<file path="src/rtl/uart_tx.sv">
// uart_tx -- serialising UART transmitter.
//   Sends one frame per accepted word, LSB first: start(0), DATA_WIDTH data bits,
//   optional parity bit, stop(1). Each bit is held for eff_prescale CLK cycles,
//   where eff_prescale = max(prescale, 4).
// Ports:
//   CLK         clock
//   RST         synchronous active-low reset
//   P_DATA      word to send, sampled on accept
//   DATA_VALID  request; accepted only while idle
//   PAR_EN      1 = append parity bit, sampled on accept
//   PAR_TYP     0 = even parity, 1 = odd parity, sampled on accept
//   prescale    CLK cycles per bit, sampled on accept (values < 4 act as 4)
//   TX_OUT      registered serial line, idle high
//   busy        registered, high while a frame is in progress
module uart_tx #(
  parameter int DATA_WIDTH = 8,
  parameter int PRE_WIDTH  = 6
) (
  input  logic                  CLK,
  input  logic                  RST,
  input  logic [DATA_WIDTH-1:0] P_DATA,
  input  logic                  DATA_VALID,
  input  logic                  PAR_EN,
  input  logic                  PAR_TYP,
  input  logic [PRE_WIDTH-1:0]  prescale,
  output logic                  TX_OUT,
  output logic                  busy
);

  localparam int BIT_W = (DATA_WIDTH > 1) ? $clog2(DATA_WIDTH) : 1;
  localparam logic [BIT_W-1:0]     LAST_BIT = BIT_W'(DATA_WIDTH - 1);
  localparam logic [PRE_WIDTH-1:0] MIN_PRE  = PRE_WIDTH'(4);

  typedef enum logic [2:0] {
    IDLE,
    START,
    DATA,
    PARITY,
    STOP
  } state_t;

  state_t                state;
  logic [DATA_WIDTH-1:0] data_sr;
  logic                  par_bit;
  logic                  par_en_q;
  logic [PRE_WIDTH-1:0]  pre_q;
  logic [PRE_WIDTH-1:0]  edge_cnt;
  logic [BIT_W-1:0]      bit_cnt;
  logic                  bit_done;

  always_comb begin
    bit_done = (edge_cnt == (pre_q - PRE_WIDTH'(1)));
  end

  // TX_OUT is loaded with the value of the bit being entered at the same edge
  // the state changes, so the line and the state stay aligned cycle for cycle.
  always_ff @(posedge CLK) begin
    if (!RST) begin
      state    <= IDLE;
      data_sr  <= '0;
      par_bit  <= 1'b0;
      par_en_q <= 1'b0;
      pre_q    <= MIN_PRE;
      edge_cnt <= '0;
      bit_cnt  <= '0;
      TX_OUT   <= 1'b1;
      busy     <= 1'b0;
    end else begin
      case (state)
        IDLE: begin
          TX_OUT <= 1'b1;
          busy   <= 1'b0;
          if (DATA_VALID) begin
            data_sr  <= P_DATA;
            par_bit  <= PAR_TYP ? ~^P_DATA : ^P_DATA;
            par_en_q <= PAR_EN;
            pre_q    <= (prescale < MIN_PRE) ? MIN_PRE : prescale;
            edge_cnt <= '0;
            bit_cnt  <= '0;
            TX_OUT   <= 1'b0;
            busy     <= 1'b1;
            state    <= START;
          end
        end

        START: begin
          if (bit_done) begin
            edge_cnt <= '0;
            TX_OUT   <= data_sr[0];
            state    <= DATA;
          end else begin
            edge_cnt <= edge_cnt + PRE_WIDTH'(1);
          end
        end

        DATA: begin
          if (bit_done) begin
            edge_cnt <= '0;
            if (bit_cnt == LAST_BIT) begin
              if (par_en_q) begin
                TX_OUT <= par_bit;
                state  <= PARITY;
              end else begin
                TX_OUT <= 1'b1;
                state  <= STOP;
              end
            end else begin
              // data_sr[0] is the bit on the line; [1] is the next one out.
              bit_cnt <= bit_cnt + BIT_W'(1);
              data_sr <= data_sr >> 1;
              TX_OUT  <= data_sr[1];
            end
          end else begin
            edge_cnt <= edge_cnt + PRE_WIDTH'(1);
          end
        end

        PARITY: begin
          if (bit_done) begin
            edge_cnt <= '0;
            TX_OUT   <= 1'b1;
            state    <= STOP;
          end else begin
            edge_cnt <= edge_cnt + PRE_WIDTH'(1);
          end
        end

        STOP: begin
          if (bit_done) begin
            edge_cnt <= '0;
            TX_OUT   <= 1'b1;
            busy     <= 1'b0;
            state    <= IDLE;
          end else begin
            edge_cnt <= edge_cnt + PRE_WIDTH'(1);
          end
        end

        default: begin
          state  <= IDLE;
          TX_OUT <= 1'b1;
          busy   <= 1'b0;
        end
      endcase
    end
  end

endmodule

</file>
<file path="config.mk">
export PLATFORM = asap7
export DESIGN_NAME = uart_tx
export DESIGN_NICKNAME = d
export VERILOG_FILES = /design/src/rtl/uart_tx.sv
export SDC_FILE = /design/constraint.sdc
export NUM_CORES = 1
export LEC_CHECK = 0
export BUFFER_PORTS_ARGS = -buffer_cell BUFx4_ASAP7_75t_R
export CAP_MARGIN = 20
export CORE_MARGIN = 1.2
export CORE_UTILIZATION = 59
export CORNER = BC
export CTS_CLUSTER_DIAMETER = 10
export CTS_CLUSTER_SIZE = 16
export DETAILED_ROUTE_END_ITERATION = 10
export GPL_ROUTABILITY_DRIVEN = 0
export PLACE_DENSITY_LB_ADDON = 0.25
export SLEW_MARGIN = 5
export SYNTH_ARGS = -nofsm -noshare
export SYNTH_HDL_FRONTEND = slang
export SYNTH_SLANG_ARGS = --single-unit
</file>
<file path="constraint.sdc">
# times in ps, capacitances in fF
create_clock -name CLK -period 270 [get_ports CLK]
set_input_delay 27 -clock CLK [delete_from_list [all_inputs] [get_ports CLK]]
set_output_delay 27 -clock CLK [all_outputs]
set_load 1 [all_outputs]
</file>
<file path="asap7_excerpts/config.mk">
# Some lines of asap7/config.mk
# The design's config.mk overrides what is set with ?=.
export DONT_USE_CELLS          = *x1p*_ASAP7* *xp*_ASAP7*
export DONT_USE_CELLS          += SDF* ICG*
export MIN_ROUTING_LAYER       ?= M2
export MIN_CLK_ROUTING_LAYER   ?= M4
export MAX_ROUTING_LAYER       ?= M7
</file>
<file path="asap7_excerpts/tech.lef">
# Some lines of asap7/lef/asap7_tech_1x_201209.lef
LAYER M2
  TYPE ROUTING ;
  DIRECTION HORIZONTAL ;
  WIDTH 0.018 ;
  PITCH 0.045 0.036 ;
END M2
LAYER M3
  TYPE ROUTING ;
  DIRECTION VERTICAL ;
  PITCH 0.036 ;
  WIDTH 0.018 ;
END M3
LAYER M4
  TYPE ROUTING ;
  DIRECTION HORIZONTAL ;
  PITCH 0.048 ;
  WIDTH 0.024 ;
END M4
LAYER M5
  TYPE ROUTING ;
  DIRECTION VERTICAL ;
  PITCH 0.048 ;
  WIDTH 0.024 ;
END M5
LAYER M6
  TYPE ROUTING ;
  DIRECTION HORIZONTAL ;
  PITCH 0.064 ;
  WIDTH 0.032 ;
END M6
LAYER M7
  TYPE ROUTING ;
  DIRECTION VERTICAL ;
  PITCH 0.064 ;
  WIDTH 0.032 ;
  TYPE ROUTING ;
  DIRECTION VERTICAL ;
END M7
# Some lines of asap7/lef/asap7sc7p5t_28_R_1x_220121a.lef
SITE asap7sc7p5t
  CLASS CORE ;
  SIZE 0.054 BY 0.270 ;
END asap7sc7p5t
</file>
<file path="asap7_excerpts/setRC.tcl">
# Some lines of asap7/setRC.tcl
# kohm/um and fF/um, for estimates until the routed wires are extracted.
set_layer_rc -layer M2 -resistance 4.62311E-02 -capacitance 1.84542E-01
set_layer_rc -layer M3 -resistance 3.63251E-02 -capacitance 1.53955E-01
set_layer_rc -layer M4 -resistance 2.03083E-02 -capacitance 1.89434E-01
set_layer_rc -layer M5 -resistance 1.93005E-02 -capacitance 1.71593E-01
set_layer_rc -layer M6 -resistance 1.18619E-02 -capacitance 1.76146E-01
set_layer_rc -layer M7 -resistance 1.25311E-02 -capacitance 1.47030E-01
set_wire_rc -signal -resistance 3.23151E-02 -capacitance 1.73323E-01
set_wire_rc -clock -resistance 5.13971E-02 -capacitance 1.44549E-01
</file>
<file path="asap7_excerpts/cells.lib">
/* Parts of the Liberty data used for synthesis and timing (excerpt, values as in the source).
   Cells: for some kinds of gate, the type with the most total area after synthesis of the first
   run. Some cells of the worst setup path after synthesis of the first run are included. Delay
   tables are given for some arcs of that path, cut to the rows and columns near its slews and
   loads. Where several tables fit an arc's edges, the slowest sets its delay; tables that set no
   delay on this path are left out. Units and nominal conditions, the same in each file, are given
   once. Everything else is left out. */
/* asap7/lib/NLDM/asap7sc7p5t_AO_RVT_FF_nldm_211120.lib.gz */
library (asap7sc7p5t_AO_RVT_FF_nldm_211120) {
  delay_model : table_lookup;
  capacitive_load_unit (1,ff);
  leakage_power_unit : "1pW";
  time_unit : "1ps";
  voltage_unit : "1V";
  input_threshold_pct_fall : 50;
  input_threshold_pct_rise : 50;
  nom_temperature : 0;
  nom_voltage : 0.77;
  output_threshold_pct_fall : 50;
  output_threshold_pct_rise : 50;
  slew_lower_threshold_pct_fall : 10;
  slew_lower_threshold_pct_rise : 10;
  slew_upper_threshold_pct_fall : 90;
  slew_upper_threshold_pct_rise : 90;
  operating_conditions (PVT_0P77V_0C) {
    process : 1;
    temperature : 0;
    voltage : 0.77;
  }
  lu_table_template (delay_template_7x7_x1) {
    variable_1 : input_net_transition;
    variable_2 : total_output_net_capacitance;
  }
  cell (AO221x2_ASAP7_75t_R) {
    area : 0.16038;
    pin (Y) {
      direction : output;
      function : "(A1 * A2) + (B1 * B2) + (C)";
      max_capacitance : 92.16;
      timing () {
        related_pin : "A1";
        timing_sense : positive_unate;
        timing_type : combinational;
        when : "(A2 * !B1 * !B2 * !C)";
        cell_rise (delay_template_7x7_x1) {
          index_1 ("20, 40");
          index_2 ("1.44, 2.88, 5.76");
          values ( \
            "28.1234, 31.0422, 35.8173", \
            "33.9242, 36.8171, 41.5875" \
          );
        }
      }
    }
    pin (A1) {
      direction : input;
      capacitance : 0.523944;
    }
    pin (A2) {
      direction : input;
      capacitance : 0.489429;
    }
    pin (B1) {
      direction : input;
      capacitance : 0.570629;
    }
    pin (B2) {
      direction : input;
      capacitance : 0.537131;
    }
    pin (C) {
      direction : input;
      capacitance : 0.533998;
    }
  }
  cell (AOI211x1_ASAP7_75t_R) {
    area : 0.17496;
    leakage_power () {
      value : 49.4074;
    }
    pin (Y) {
      direction : output;
      function : "(!A1 * !B * !C) + (!A2 * !B * !C)";
      max_capacitance : 46.08;
    }
    pin (A1) {
      direction : input;
      capacitance : 0.91577;
    }
    pin (A2) {
      direction : input;
      capacitance : 0.997;
    }
    pin (B) {
      direction : input;
      capacitance : 0.975073;
    }
    pin (C) {
      direction : input;
      capacitance : 1.05968;
    }
  }
}
/* asap7/lib/NLDM/asap7sc7p5t_INVBUF_RVT_FF_nldm_220122.lib.gz */
library (asap7sc7p5t_INVBUF_RVT_FF_nldm_211120) {
  lu_table_template (delay_template_7x7_x1) {
    variable_1 : input_net_transition;
    variable_2 : total_output_net_capacitance;
  }
  cell (BUFx6f_ASAP7_75t_R) {
    area : 0.1458;
    pin (Y) {
      direction : output;
      function : "A";
      max_capacitance : 184.32;
      timing () {
        related_pin : "A";
        timing_sense : positive_unate;
        timing_type : combinational;
        cell_fall (delay_template_7x7_x1) {
          index_1 ("5, 10, 20, 40");
          index_2 ("2.88, 5.76, 11.52");
          values ( \
            "11.6621, 13.293, 16.0337", \
            "13.3651, 14.9841, 17.745", \
            "16.4406, 18.0847, 20.795", \
            "20.8547, 22.59, 25.426" \
          );
        }
      }
    }
    pin (A) {
      direction : input;
      capacitance : 1.33316;
    }
  }
}
/* asap7/lib/NLDM/asap7sc7p5t_OA_RVT_FF_nldm_211120.lib.gz */
library (asap7sc7p5t_OA_RVT_FF_nldm_211120) {
  lu_table_template (delay_template_7x7_x1) {
    variable_1 : input_net_transition;
    variable_2 : total_output_net_capacitance;
  }
  cell (OA211x2_ASAP7_75t_R) {
    area : 0.11664;
    pin (Y) {
      direction : output;
      function : "(A1 * B * C) + (A2 * B * C)";
      max_capacitance : 92.16;
      timing () {
        related_pin : "C";
        timing_sense : positive_unate;
        timing_type : combinational;
        when : "(A1 * A2 * B)";
        cell_fall (delay_template_7x7_x1) {
          index_1 ("10, 20");
          index_2 ("1.44, 2.88");
          values ( \
            "28.6706, 31.5883", \
            "31.9513, 34.8739" \
          );
        }
      }
    }
    pin (A1) {
      direction : input;
      capacitance : 0.541166;
    }
    pin (A2) {
      direction : input;
      capacitance : 0.570419;
    }
    pin (B) {
      direction : input;
      capacitance : 0.437017;
    }
    pin (C) {
      direction : input;
      capacitance : 0.447261;
    }
  }
  cell (OA21x2_ASAP7_75t_R) {
    area : 0.10206;
    leakage_power () {
      value : 118.393;
    }
    pin (Y) {
      direction : output;
      function : "(A1 * B) + (A2 * B)";
      max_capacitance : 92.16;
    }
    pin (A1) {
      direction : input;
      capacitance : 0.618357;
    }
    pin (A2) {
      direction : input;
      capacitance : 0.64849;
    }
    pin (B) {
      direction : input;
      capacitance : 0.636321;
    }
  }
}
/* asap7/lib/NLDM/asap7sc7p5t_SIMPLE_RVT_FF_nldm_211120.lib.gz */
library (asap7sc7p5t_SIMPLE_RVT_FF_nldm_250407) {
  lu_table_template (delay_template_7x7) {
    variable_1 : input_net_transition;
    variable_2 : total_output_net_capacitance;
  }
  cell (AND2x2_ASAP7_75t_R) {
    area : 0.08748;
    pin (Y) {
      direction : output;
      function : "(A * B)";
      max_capacitance : 92.16;
      timing () {
        related_pin : "B";
        timing_sense : positive_unate;
        timing_type : combinational;
        cell_fall (delay_template_7x7) {
          index_1 ("10, 20");
          index_2 ("1.44, 2.88");
          values ( \
            "15.5715, 17.8149", \
            "18.7696, 20.9977" \
          );
        }
      }
    }
    pin (A) {
      direction : input;
      capacitance : 0.565527;
    }
    pin (B) {
      direction : input;
      capacitance : 0.577011;
    }
  }
  cell (NAND2x1_ASAP7_75t_R) {
    area : 0.08748;
    cell_leakage_power : 73.0228;
    leakage_power () {
      value : 73.0228;
    }
    pin (Y) {
      direction : output;
      function : "(!A) + (!B)";
      max_capacitance : 46.08;
    }
    pin (A) {
      direction : input;
      capacitance : 1.07898;
    }
    pin (B) {
      direction : input;
      capacitance : 1.08055;
    }
  }
  cell (NOR2x2_ASAP7_75t_R) {
    area : 0.1458;
    pin (Y) {
      direction : output;
      function : "(!A * !B)";
      max_capacitance : 92.16;
      timing () {
        related_pin : "B";
        timing_sense : negative_unate;
        timing_type : combinational;
        cell_rise (delay_template_7x7) {
          index_1 ("5, 10");
          index_2 ("2.88, 5.76, 11.52");
          values ( \
            "8.06951, 11.8775, 19.3542", \
            "9.57951, 13.4041, 20.9057" \
          );
        }
      }
    }
    pin (A) {
      direction : input;
      capacitance : 2.10831;
    }
    pin (B) {
      direction : input;
      capacitance : 2.22658;
    }
  }
  cell (OR4x1_ASAP7_75t_R) {
    area : 0.10206;
    pin (Y) {
      direction : output;
      function : "(A) + (B) + (C) + (D)";
      max_capacitance : 46.08;
      timing () {
        related_pin : "C";
        timing_sense : positive_unate;
        timing_type : combinational;
        cell_fall (delay_template_7x7) {
          index_1 ("20, 40");
          index_2 ("0.72, 1.44, 2.88, 5.76");
          values ( \
            "27.6714, 30.5369, 35.2469, 43.1719", \
            "30.6466, 33.6204, 38.3894, 46.3987" \
          );
        }
      }
    }
    pin (A) {
      direction : input;
      capacitance : 0.65693;
    }
    pin (B) {
      direction : input;
      capacitance : 0.613645;
    }
    pin (C) {
      direction : input;
      capacitance : 0.612334;
    }
    pin (D) {
      direction : input;
      capacitance : 0.630443;
    }
  }
  cell (XNOR2x2_ASAP7_75t_R) {
    area : 0.16038;
    cell_leakage_power : 154.365;
    leakage_power () {
      value : 154.365;
    }
    pin (Y) {
      direction : output;
      function : "(A * B) + (!A * !B)";
      max_capacitance : 92.16;
    }
    pin (A) {
      direction : input;
      capacitance : 1.08224;
    }
    pin (B) {
      direction : input;
      capacitance : 1.01434;
    }
  }
}
/* asap7/lib/NLDM/asap7sc7p5t_SEQ_RVT_FF_nldm_220123.lib */
library (asap7sc7p5t_SEQ_RVT_FF_nldm_220123) {
  lu_table_template (delay_template_7x7) {
    variable_1 : input_net_transition;
    variable_2 : total_output_net_capacitance;
  }
  cell (DFFHQNx1_ASAP7_75t_R) {
    area : 0.2916;
    leakage_power () {
      value : 150.698;
    }
    pin (QN) {
      direction : output;
      function : "IQN";
      max_capacitance : 46.08;
      timing () {
        related_pin : "CLK";
        timing_sense : non_unate;
        timing_type : rising_edge;
        cell_fall (delay_template_7x7) {
          index_1 ("5, 10, 20");
          index_2 ("2.88, 5.76");
          values ( \
            "41.5655, 50.4255", \
            "43.095, 51.954", \
            "45.8049, 54.6668" \
          );
        }
      }
    }
    pin (CLK) {
      direction : input;
      capacitance : 0.52201;
    }
    pin (D) {
      direction : input;
      capacitance : 0.62135;
    }
    ff (IQN,IQNN) {
      clocked_on : "CLK";
      next_state : "!D";
    }
  }
}
</file>
Word-level counts from Yosys, hierarchy flattened
Cells that the tools add are included.

operators by class
  add/sub/neg operators = 3
  $lt $le $gt $ge = 1
  equal/unequal tests = 14
  mux-type cells = 31
  bitwise logic cells = 1
  reduce and logical (&&, ||, !) cells = 14

operators with widths
  cell                 number
  $mux 3               10
  $mux 8               3
  $mux 6               3
  $pmux 8 s2           1
  $pmux 3 s5           1
  $ne 2x2->1 const B   7
  $pmux 6 s2           1
  $mux 1               9
  $reduce_xnor 8->1    1
  $reduce_xor 8->1     1
  $add 6x1->6 const B  1
  $eq 3x2->1 const B   2
  $eq 3x3->1 const B   2
  $eq 6x6->1           1
  $lt 6x3->1 const B   1
  $pmux 3 s2           1
  $reduce_and 2->1     3
  $reduce_and 6->1     1
  $sub 6x1->6 const B  1
  $pmux 1 s4           1
  $reduce_and 4->1     1
  $reduce_bool 2->1    2
  $reduce_or 4->1      1
  $add 3x1->3 const B  1
  other kinds (8)      8

word-level totals
  bits in registers = 30
  bits of input ports = 19
  output and inout port bits = 2
  logic and storage cells = 73

Logic depth before layout (Yosys ltp)
Gate-level depths: netlist of the first run.

  depth after elaboration = 4
  gate-level depth with buffers = 8
  mapped depth without buffers = 6

Least setup slack after synthesis of the first run
OpenSTA, ideal clock, no wires.

  path kind = reg-to-reg
  from = register bit_cnt[0]
  to = register bit_cnt[1]
  library setup time = 15.3 ps
  arrival = 209.0 ps
  path slack = 45.7 ps
  cell stages (with the launch flop) = 8
  path buffers = 1
  cell sequence = DFFHQNx1 -> OR4x1 -> OA211x2 -> AND2x2 -> OA211x2 -> BUFx6f -> NOR2x2 -> AO221x2

between the ends
  cells in the longest elaborated chain, start to end = 4

RTL lines
  what                    line  source
  start, declared         48    logic [BIT_W-1:0] bit_cnt;
  start signal, assigned  109   bit_cnt <= bit_cnt + BIT_W'(1);
  $add 3x1->3             109
  $mux 3                  99    if (bit_cnt == LAST_BIT) begin
  $mux 3                  97    if (bit_done) begin
  $pmux 3 s2              69    case (state)

Several ways; a longest one is shown, not always the timed one. The select of a mux whose other input is x is not followed.
A chain may end at the register's enable or synchronous reset.

Final worst setup path of the first run
  from = register bit_cnt[0]
  to = register bit_cnt[2]

The elaborated chain is that of the path after synthesis.

Cells and area after synthesis of the first run, for the excerpt's cell types
cells by type
  cell                           number  area of all instances (um2)
  DFFHQNx1                       30      8.748
  OA21x2                         20      2.041
  OA211x2                        16      1.866
  NAND2x1                        21      1.837
  XNOR2x2                        10      1.604
  AOI211x1                       7       1.225
  OR4x1                          7       0.714
  AND2x2                         7       0.612
  AO221x2                        2       0.321
  BUFx6f                         1       0.146
  NOR2x2                         1       0.146
  types not in the excerpt (22)  104     9.550
  all cells                      226     28.810

Slew, load and delay along the worst setup path after synthesis of the first run
OpenSTA, ideal clock, no wires.

start of the path
  path kind = reg-to-reg
  launch clock arrival = 0.0 ps

arc by arc
  cell      pins       edge in and out  input transition (ps)  fanout  output load (fF)  cell delay (ps)
  DFFHQNx1  CLK to QN  rise to fall     0.0                    6       3.76              42.7
  OR4x1     C to Y     fall to fall     28.9                   2       1.48              32.0
  OA211x2   C to Y     fall to fall     14.1                   4       2.83              32.9
  AND2x2    B to Y     fall to fall     14.8                   1       0.43              15.5
  OA211x2   B to Y     fall to fall     4.9                    1       1.33              25.3
  BUFx6f    A to Y     fall to fall     11.0                   8       6.76              15.8
  NOR2x2    B to Y     fall to rise     9.2                    10      8.08              16.2
  AO221x2   A1 to Y    rise to rise     27.2                   1       0.62              28.6

at the end point
  arrival = 209.0 ps
  data required time = 254.7 ps
  path slack = 45.7 ps

==> impl_results.md, run 1 <==
- Max VDD drop: 3.973 mV
- Max Clock Skew: 3.662 ps
- Max Root-Sink Buffers: 2
- Crit share post-route: 0.8708
- ANT cells: 0
- DP Worst Slack: 35.85 ps
- Kind of critical path: reg -> reg
- Register area share after synthesis: 0.3036
- First drt pass iteration count: 4
- Final-report setup violation count: 0
- Grt total ovfl: 0
- Total Routing Usage GR: 0.07275
- Post-Route WL: between 400 and 500 um
- Max Clock Freq: 4253 MHz
- Slew HR: 0.7711
- DP Cell Count: 288
- Setup_tns: 0 ps
- Async SR Flop Fraction: 0
- Mapped Cells: ~230
- Synth warn: 1
- DR vias/cell: 6.956
- Die Span X: ~9.4 um
- Layout cell share with drive strength beyond 1: 0.4187
- Vias: 2,059
- Port bufs: 20
- Clock sinks: 30
- Top cells by count, synth: 30 x DFFHQNx1, 22 x INVx1, 21 x NAND2x1
- Placeable Area: approximately 47 um^2
- Latest clock arrival within the worst-skew pair: 38 ps
- Count leader, synth: DFFHQNx1
- Post-layout util: 0.6956
- Leakage: 20.60 nW
- Clock transition at the registers of the reported paths: 23 ps
- Hold Startpoint: prescale[3]
- Synth Register Bits: 30
- CP required: 299 ps
- Final ANT Viol Nets: 0
- Post-CTS Setup Bufs: 0
- Chip Height: around 9.4 um
- Largest net degree at the start of global routing: 29
- Post-route setup slack: ~35 ps
- Syn_nets: between 200 and 250
- Min Tclk post-route: 235.1 ps
- CP Launch Type: register
- H-Tree Depth: 2
- Final std cells w/o fill: 296
- Final hold vios: 0
- Synth top area share: 0.3036
- Hold Path End: pre_q[3]
- Critical Path End Type: register
- Top fanout value on the critical path: 10
- DRT iter0 DRCs: 38
- Synth cell types: 33
- Status: completed
- CTS Root Cell: BUFx2
- RSZ-0062 raised after global routing: no
- Post-DP HPWL: 369.6 um
- Top cells by area, synth: DFFHQNx1 30%, OA21x2 7.1%, OA211x2 6.5%, NAND2x1 6.4%, XNOR2x2 5.6%
- Worst Hold Path Cells: 2
- Reg2reg path depth: 6
- Slew at the pin with the worst max-slew slack: 73.25 ps
- IO Pins: 21
- Final nets: 264
- Worst Hold Class: in -> reg
- Avg Inst Size Synth: 0.1275 um^2
- Hold buffers post-CTS: 0
- Cell row count: 25
- FF-to-FF End: bit_cnt[2]
- First-pass GRT wire length: 829 um
- Die area: ~88 um^2
- Dominant cell type by area after synthesis: DFFHQNx1
- DRC errors left: 0
- Power density cells: 22,520 mW/mm^2
- Pins over their slew limit: 0
- Inserted Clock Buffers: 5
- CTS tree: done
- Area Growth Syn to Fin: 12.65%
- Resize count post-CTS: 0
- Number of global-route vias before repair: 1,852
- Maxcap violations: 0
- Netlist Area Pre-Place: 28.81 um^2
- Origin of the critical flop-to-flop path: bit_cnt[0]
- Crit path arrival time: 264 ps
- Avg WL per Cell: 1.642 um
- Reg-to-reg slack, setup: 35 ps
- Initial core utilization: 0.6175
- Ys flop type: DFFHQNx1
-- cells in the final DEF, fill, tap and decap left out, types with 2 or more instances in the layout --
cell,count
XNOR2x2,10
AO21x1,13
AND4x1,5
DFFHQNx1,30
BUFx2,6
AO32x1,2
BUFx3,4
AO221x2,2
OR2x2,3
AOI21x1,3
OA211x2,16
OA21x2,20
INVx1,22
OR4x1,7
AOI211x1,7
OAI21x1,7
NOR2x1,4
BUFx4,20
OR3x1,6
AND2x2,7
AND3x1,13
XOR2x2,6
NAND2x1,21
-- power breakdown --
part	switching, mW	internal [mW]
Combinational	0.167	0.175
Clock	0.0600	0.0633
Sequential	0.0346	0.232
Total	0.261	0.470
-- state kept, by name, summed over array words and instances, names as in the netlist --
name	cells
data_sr	8
edge_cnt	6
pre_q	6
bit_cnt	3
state	3
TX_OUT	1
busy	1
par_bit	1
par_en_q	1
-- layout make-up --
type | count | area, um^2
clock buffer | 8 | 0.7873
timing repair buffer | 24 | 2.391
sequential | 30 | 8.748
multi-input combinational | 161 | 18.05
inverter | 23 | 1.021
fill | 243 | 14.20
tap | 50 | 1.458
-- through the flow --
step                hold slack, ps  power, mW  instance area (um^2)
floorplan                    38.08     0.5746                 28.81
global route                 10.91     0.7554                 32.46
finish                       13.05     0.7310                 32.46
detailed placement           40.04     0.6136                 31.67
global placement             40.27     0.6122                 31.67
CTS                          11.42     0.7309                 32.46
-- cells by family (layout without fill, tap and decap cells) --
group,after synthesis,in the layout,synth area share
AO/OA/AOI/OAI,74,74,0.3041
XOR/XNOR,16,16,0.08907
buffers and inverters,35,55,0.06984
flip-flops,30,30,0.3036
AND/OR/NAND/NOR,71,71,0.2333
-- per-layer routing --
metal / global-route usage / share of wire / wire length (um)
M5: 0.02457 / 0.025 / 12
M2: 0.1703 / 0.43 / 209
M4: 0.02546 / 0.076 / 37
M7: 0 / 0 / 0
M3: 0.1345 / 0.47 / 227
M6: 0 / 0 / 0
-- how the worst max path moves through the flow --
stage,to,cells after the start,start,slack (ps)
final,bit_cnt[2],6,bit_cnt[0],35
after global routing,bit_cnt[2],6,bit_cnt[0],32
after CTS,bit_cnt[2],6,bit_cnt[0],37
after detailed placement,bit_cnt[2],6,bit_cnt[0],36
after global placement,bit_cnt[2],6,bit_cnt[0],39
after floorplan,bit_cnt[1],7,bit_cnt[0],46
-- critical path, stage by stage, from the launching register on --
cell and delay, ps:
DFFHQNx1 50, OR4x1 33, OA211x2 34, AND2x2 16, OA211x2 35, NOR2x2 23, AO221x2 31
Note: power is estimated with default switching activity, not from simulation.
==> run 2: changes to the inputs <==
--- a/config.mk
+++ b/config.mk
@@ -7,8 +7,9 @@
 export LEC_CHECK = 0
 export BUFFER_PORTS_ARGS = -buffer_cell BUFx4_ASAP7_75t_R
 export CAP_MARGIN = 20
+export CORE_ASPECT_RATIO = 0.9
 export CORE_MARGIN = 1.2
-export CORE_UTILIZATION = 59
+export CORE_UTILIZATION = 55
 export CORNER = BC
 export CTS_CLUSTER_DIAMETER = 10
 export CTS_CLUSTER_SIZE = 16
==> run 2 against run 1 <==
Effect of this change: clock power hardly changed; cell area hardly changed; critical path depth stayed put; non-clock buffer count is 1 higher; core utilization is 3.3 points lower; clock skew is 0.41 ps lower; total power is 0.52% higher; fmax is 0.29% higher; sequential share of layout area hardly changed; sequential power hardly changed; wire length is 2.5% higher; die area is 5.5% higher; largest cell class unchanged.
==> impl_results.md, run 2 (synthesized netlist as in run 1, its figures left out) <==
- Reg2reg path depth: 6 (unchanged)
- Placeable Area: 48.99 um^2 (+5.0%)
- DP Cell Count: 287 (-0.35%)
- Crit path capture: bit_cnt[2]
- Max Root-Sink Buffers: 2 (unchanged)
- Fin Hold WS: 12.98 ps (-0.07650 ps)
- Setup_tns: 0 ps (unchanged)
- Critical Path End Type: register
- Pins over their slew limit: 0 (unchanged)
- Total length of routed M4 wires: 51 um (+38%)
- Maxcap violations: 0 (unchanged)
- Final ANT Viol Nets: 0 (unchanged)
- Number of flip-flops in the largest register: 8 (unchanged)
- Power density cells: 22,620 mW/mm^2 (+0.43%)
- Crit share post-route: 0.8683 (-0.002511)
- IO Pins: 21 (unchanged)
- M3 routed wirelength: 224 um (-1.3%)
- CTS tree: done
- H-Tree Depth: 2 (unchanged)
- Post-DP HPWL: 374.5 um (+1.3%)
- Inserted Clock Buffers: 5 (unchanged)
- Chip Height: 9.266 um (-1.3%)
- Max Clock Skew: 3.249 ps (-0.4132 ps)
- Cell row count: 24 (-4.0%)
- Status: completed
- Total Routing Usage GR: 0.06949 (-0.003256)
- Max Clock Freq: 4265 MHz (+0.29%)
- Clock power frac: 0.166 (-0.003)
- Die Span X: 10.03 um (+6.8%)
- Worst Hold Class: in -> reg
- Vias: 2,116 (+2.8%)
- DP Worst Slack: 34.57 ps (-1.283 ps)
- Final hold vios: 0 (unchanged)
- Number of global-route vias before repair: 1,922 (+3.8%)
- Initial core utilization: 0.5881 (-0.02941)
- Slew at the pin with the worst max-slew slack: 72.14 ps (-1.106 ps)
- Sequential share of power: 0.358 (-0.006)
- DRC errors left: 0 (unchanged)
- Avg WL per Cell: 1.688 um (+2.8%)
- Leakage: 20.70 nW (+0.52%)
- Die area: 92.93 um^2 (+5.5%)
- Crit path from: bit_cnt[0]
- Final std cells w/o fill: 295 (-0.34%)
- Clock sinks: 30 (unchanged)
- Largest net degree at the start of global routing: 29 (unchanged)
- P_sw: 262.2 uW (+0.35%)
- Post-Route WL: 498 um (+2.5%)
- Final nets: 265 (+0.38%)
- Origin of the critical flop-to-flop path: bit_cnt[0]
- Top fanout value on the critical path: 10 (unchanged)
- Port bufs: 20 (unchanged)
- Internal: 472.5 uW (+0.61%)
- Comb power frac: 0.476 (+0.009)
- Post-route setup slack: 35.56 ps (+0.6780 ps)
- Area Growth Syn to Fin: 12.75% (about the same)
- Post-layout util: 0.6631 (-0.03253)
- First drt pass iteration count: 4 (unchanged)
- Hold Startpoint: PAR_EN
- Most common cell after layout, fill and taps aside: DFFHQNx1
- Most frequent cells in the layout: 30 x DFFHQNx1, 22 x INVx1, 21 x NAND2x1
- Layout cell share with drive strength beyond 1: 0.4211 (+0.002353)
- Max VDD drop: 4.212 mV (+6.0%)
- DR vias/cell: 7.173 (+3.1%)
- Grt total ovfl: 0 (unchanged)
- Hold buffers post-CTS: 0 (unchanged)
- Latest clock arrival within the worst-skew pair: 38 ps (about the same)
- CP Launch Type: register
- First-pass GRT wire length: 840 um (+1.3%)
- Register with the most flip-flops: data_sr
- Clock transition at the registers of the reported paths: 22 ps (about the same)
- Wl on M2: 207 um (-0.96%)
- Kind of critical path: reg -> reg
- RSZ-0062 raised after global routing: no
- CTS Root Cell: BUFx2
- Slew HR: 0.7745 (+0.003458)
- Min Tclk post-route: 234.4 ps (-0.6780 ps)
- Largest registers: data_sr (8), edge_cnt (6), pre_q (6)
- Post-CTS Setup Bufs: 0 (unchanged)
- Reg-to-reg slack, setup: 36 ps (about the same)
- Crit path arrival time: 265 ps (about the same)
- CP required: 300 ps (about the same)
- DRT iter0 DRCs: 29 (-24%)
- FF-to-FF End: bit_cnt[2]
- ANT cells: 0 (unchanged)
- Resize count post-CTS: 0 (unchanged)
- Sw Share: 0.3569 (-0.0006145)
- Final-report setup violation count: 0 (unchanged)
==> run 2: metal layers <==
metal | share of wire | track usage | up-vias
M1 | - | - | 842
M2 | 0.42 | 0.1592 | 1125
M3 | 0.45 | 0.1285 | 130
M4 | 0.10 | 0.02548 | 19
M5 | 0.030 | 0.02599 | 0
M6 | 0 | 0 | 0
M7 | 0 | 0 | -
==> run 2: area by class of cell <==
type,instances,area (um^2)
clock buffers,8,0.7873
well taps,48,1.400
repair buffers,25,2.479
multi-input cells,161,18.05
flip-flops and latches,30,8.748
fillers,258,16.50
inverters,23,1.021
==> run 2: power groups by stage <==
stage          clock network (mW)  registers [mW]  logic [mW]
6_report                    0.122           0.263       0.350
3_5_place_dp                    0           0.269       0.349
2_1_floorplan                   0           0.264       0.310
5_1_grt                     0.128           0.265       0.367
3_3_place_gp                    0           0.269       0.347
4_1_cts                     0.124           0.263       0.350
==> run 2: worst min-delay path by stage <==
| stage | cells after the start | to |
|---|---|---|
| after floorplan | 1 | par_en_q |
| final | 2 | par_en_q |
| after CTS | 2 | pre_q[2] |
| after detailed placement | 1 | data_sr[2] |
| after global routing | 2 | par_en_q |
| after global placement | 1 | data_sr[5] |
==> run 2: critical path, cell delays in order (launching register included) <==
cell and delay (ps):
DFFHQNx1 50, OR4x1 34, OA211x2 34, AND2x2 17, OA211x2 35, NOR2x2 24, AO221x2 32
==> run 2: per-stage QoR <==
stage                     cell area (um^2)  total power, mW
after global routing                 32.48           0.7599
final                                32.48           0.7348
after CTS                            32.48           0.7358
after floorplan                      28.81           0.5746
after global placement               31.70           0.6158
after detailed placement             31.70           0.6183
==> run 3: changes to the inputs <==
--- a/config.mk
+++ b/config.mk
@@ -7,7 +7,7 @@
 export LEC_CHECK = 0
 export BUFFER_PORTS_ARGS = -buffer_cell BUFx4_ASAP7_75t_R
 export CAP_MARGIN = 20
-export CORE_ASPECT_RATIO = 0.9
+export CORE_ASPECT_RATIO = 2
 export CORE_MARGIN = 1.2
 export CORE_UTILIZATION = 55
 export CORNER = BC
==> constraint.sdc (replaced) <==
# times in ps, capacitances in fF
create_clock -name CLK -period 287 [get_ports CLK]
set_input_delay 28.7 -clock CLK [delete_from_list [all_inputs] [get_ports CLK]]
set_output_delay 28.7 -clock CLK [all_outputs]
set_load 1 [all_outputs]
==> run 3 against run 2 <==
Effect of this change: die area grew 2.2%; cell area grew 1.5%; setup slack gained 20 ps; critical endpoint unchanged; count of clock-buffer cells in the layout is the same; largest power group unchanged; combinational power shrank 7.1%; wire length grew 12%.
==> impl_results.md, run 3 (synthesized netlist as in run 1, its figures left out) <==
- Comb power frac: 0.470 (-0.006)
- First-pass GRT wire length: 916 um (+9.0%)
- Max Root-Sink Buffers: 2 (unchanged)
- DRC errors left: 0 (unchanged)
- Slew at the pin with the worst max-slew slack: 107.2 ps (+35.06 ps)
- Post-route setup slack: 55.88 ps (+20.32 ps)
- Kind of critical path: reg -> reg
- M3 routed wirelength: 334 um (+49%)
- Area Growth Syn to Fin: 14.47%
- Most common cell after layout, fill and taps aside: DFFHQNx1
- Register with the most flip-flops: data_sr
- Max Clock Freq: 4327 MHz (+1.4%)
- CP Launch Type: register
- Die area: 94.97 um^2 (+2.2%)
- Max VDD drop: 7.171 mV (+70%)
- Grt total ovfl: 0 (unchanged)
- Sequential share of power: 0.362 (+0.004)
- Largest registers: data_sr (8), edge_cnt (6), pre_q (6)
- ANT cells: 0 (unchanged)
- Avg WL per Cell: 1.755 um (+3.9%)
- IO Pins: 21 (unchanged)
- Hold buffers post-CTS: 0 (unchanged)
- Crit-path most repeated cell: OA211x2
- Total Routing Usage GR: 0.07388 (+0.004385)
- Number of global-route vias before repair: 2,062 (+7.3%)
- Final nets: 262 (-1.1%)
- Power density cells: 20,990 mW/mm^2 (-7.2%)
- CTS Root Cell: BUFx2
- Status: completed
- Slowest cell on crit path: DFFHQNx1
- Clock power frac: 0.168 (+0.002)
- Max Clock Skew: 3.561 ps (+0.3118 ps)
- Post-Route WL: 558 um (+12%)
- CTS tree: done
- Post-DP HPWL: 435.5 um (+16%)
- Inserted Clock Buffers: 5 (unchanged)
- Number of flip-flops in the largest register: 8 (unchanged)
- DP Cell Count: 310 (+8.0%)
- H-Tree Depth: 2 (unchanged)
- Vias: 2,032 (-4.0%)
- Maxcap violations: 0 (unchanged)
- DR vias/cell: 6.390 (-11%)
- Leakage: 20.37 nW (-1.6%)
- RSZ-0062 raised after global routing: no
- Final ANT Viol Nets: 0 (unchanged)
- First drt pass iteration count: 4 (unchanged)
- Resize count post-CTS: 0 (unchanged)
- Layout cell share with drive strength beyond 1: 0.4139 (-0.007118)
- Final std cells w/o fill: 318 (+7.8%)
- Top sig layer: M5
- Area of the multi-input gates: 18.05 um^2 (unchanged)
- Final hold vios: 0 (unchanged)
- Post-CTS Setup Bufs: 0 (unchanged)
- Largest net degree at the start of global routing: 29 (unchanged)
- P_sw: 250.7 uW (-4.4%)
- Sw Share: 0.3621 (+0.005188)
- Clock sinks: 30 (unchanged)
- Worst Hold Class: in -> reg
- Placeable Area: 50.17 um^2 (+2.4%)
- Filler Cells Inserted: 268 (+3.9%)
- Setup_tns: 0 ps (unchanged)
- Internal: 441.7 uW (-6.5%)
- Final-report setup violation count: 0 (unchanged)
- Chip Height: 12.63 um (+36%)
- Top fanout value on the critical path: 10 (unchanged)
- Pins over their slew limit: 0 (unchanged)
- Clock transition at the registers of the reported paths: 23 ps (about the same)
- Total length of routed M4 wires: 29 um (-43%)
- Port bufs: 20 (unchanged)
- Critical Path End Type: register
- Min Tclk post-route: 231.1 ps (-3.323 ps)
- Wl on M2: 174 um (-16%)
- Die Span X: 7.517 um (-25%)
- Most frequent cells in the layout: 30 x DFFHQNx1, 22 x INVx1, 21 x NAND2x1
- Slew HR: 0.6650 (-0.1096)
- FF+latch area: 8.748 um^2 (unchanged)
- Crit path arrival time: 261 ps (-4 ps)
- Max incr delay on CP: 58 ps (+8 ps)
- Crit share post-route: 0.8053 (-0.06301)
- Cell row count: 37 (+54%)
- DRT iter0 DRCs: 39 (+34%)
- Critical Path, Cell by Cell: AND2x4 -> OA211x2 -> AND2x2 -> OA211x2 -> NOR2x2 -> AO221x2
- Initial core utilization: 0.5742 (-0.01384)
- Latest clock arrival within the worst-skew pair: 38 ps (about the same)
- CP required: 317 ps (+17 ps)
- DP Worst Slack: 53.13 ps (+18.56 ps)
## run 3: routing by layer
| metal | global-route usage | vias up |
|---|---|---|
| M4 | 0.01588 | 16 |
| M1 | - | 836 |
| M6 | 0 | 0 |
| M3 | 0.1833 | 88 |
| M5 | 0.02915 | 0 |
| M7 | 0 | - |
| M2 | 0.1222 | 1092 |
## run 3: final timing paths
check,cells past startpoint,endpoint,slack [ps],from
setup / recovery,6,bit_cnt[2],56,state[2]
hold / removal,2,pre_q[2],14,RST
setup reg to reg,6,bit_cnt[2],56,state[2]
hold reg to reg,1,data_sr[5],40,data_sr[5]
## run 3: cell type report
type | count | area share
Timing Repair Buffer | 22 | 0.06720
Multi-Input combinational cell | 161 | 0.5473
Clock buffer | 8 | 0.02387
Tap cell | 74 | 0.06543
Inverter | 23 | 0.03095
Sequential cell | 30 | 0.2653
## run 3: critical path: cells and delay by family, from the launching register on
| kind | cells | cell delay (ps) |
|---|---|---|
| AOI/OAI and AO/OA | 3 | 97 |
| DFF | 1 | 58 |
| and+or+nand+nor | 3 | 66 |
## run 3: power by group through the flow
stage          Sequential, mW  Clock [mW]  Combinational [mW]
2_1_floorplan           0.249           0               0.292
3_3_place_gp            0.257           0               0.323
3_5_place_dp            0.258           0               0.324
4_1_cts                 0.251       0.116               0.325
5_1_grt                 0.254       0.121               0.337
6_report                0.251       0.116               0.325
## run 3: per-stage QoR
| stage | power, mW | hold WS (ps) | utilization | cell area, um^2 |
|---|---|---|---|---|
| final | 0.6924 | 13.68 | 0.6574 | 32.98 |
| after global routing | 0.7122 | 12.79 | 0.6574 | 32.98 |
| after CTS | 0.6924 | 13.09 | 0.6574 | 32.98 |
| after detailed placement | 0.5817 | 39.71 | 0.6417 | 32.19 |
| after global placement | 0.5808 | 39.92 | 0.6417 | 32.19 |
| after floorplan | 0.5406 | 38.71 | - | 28.81 |
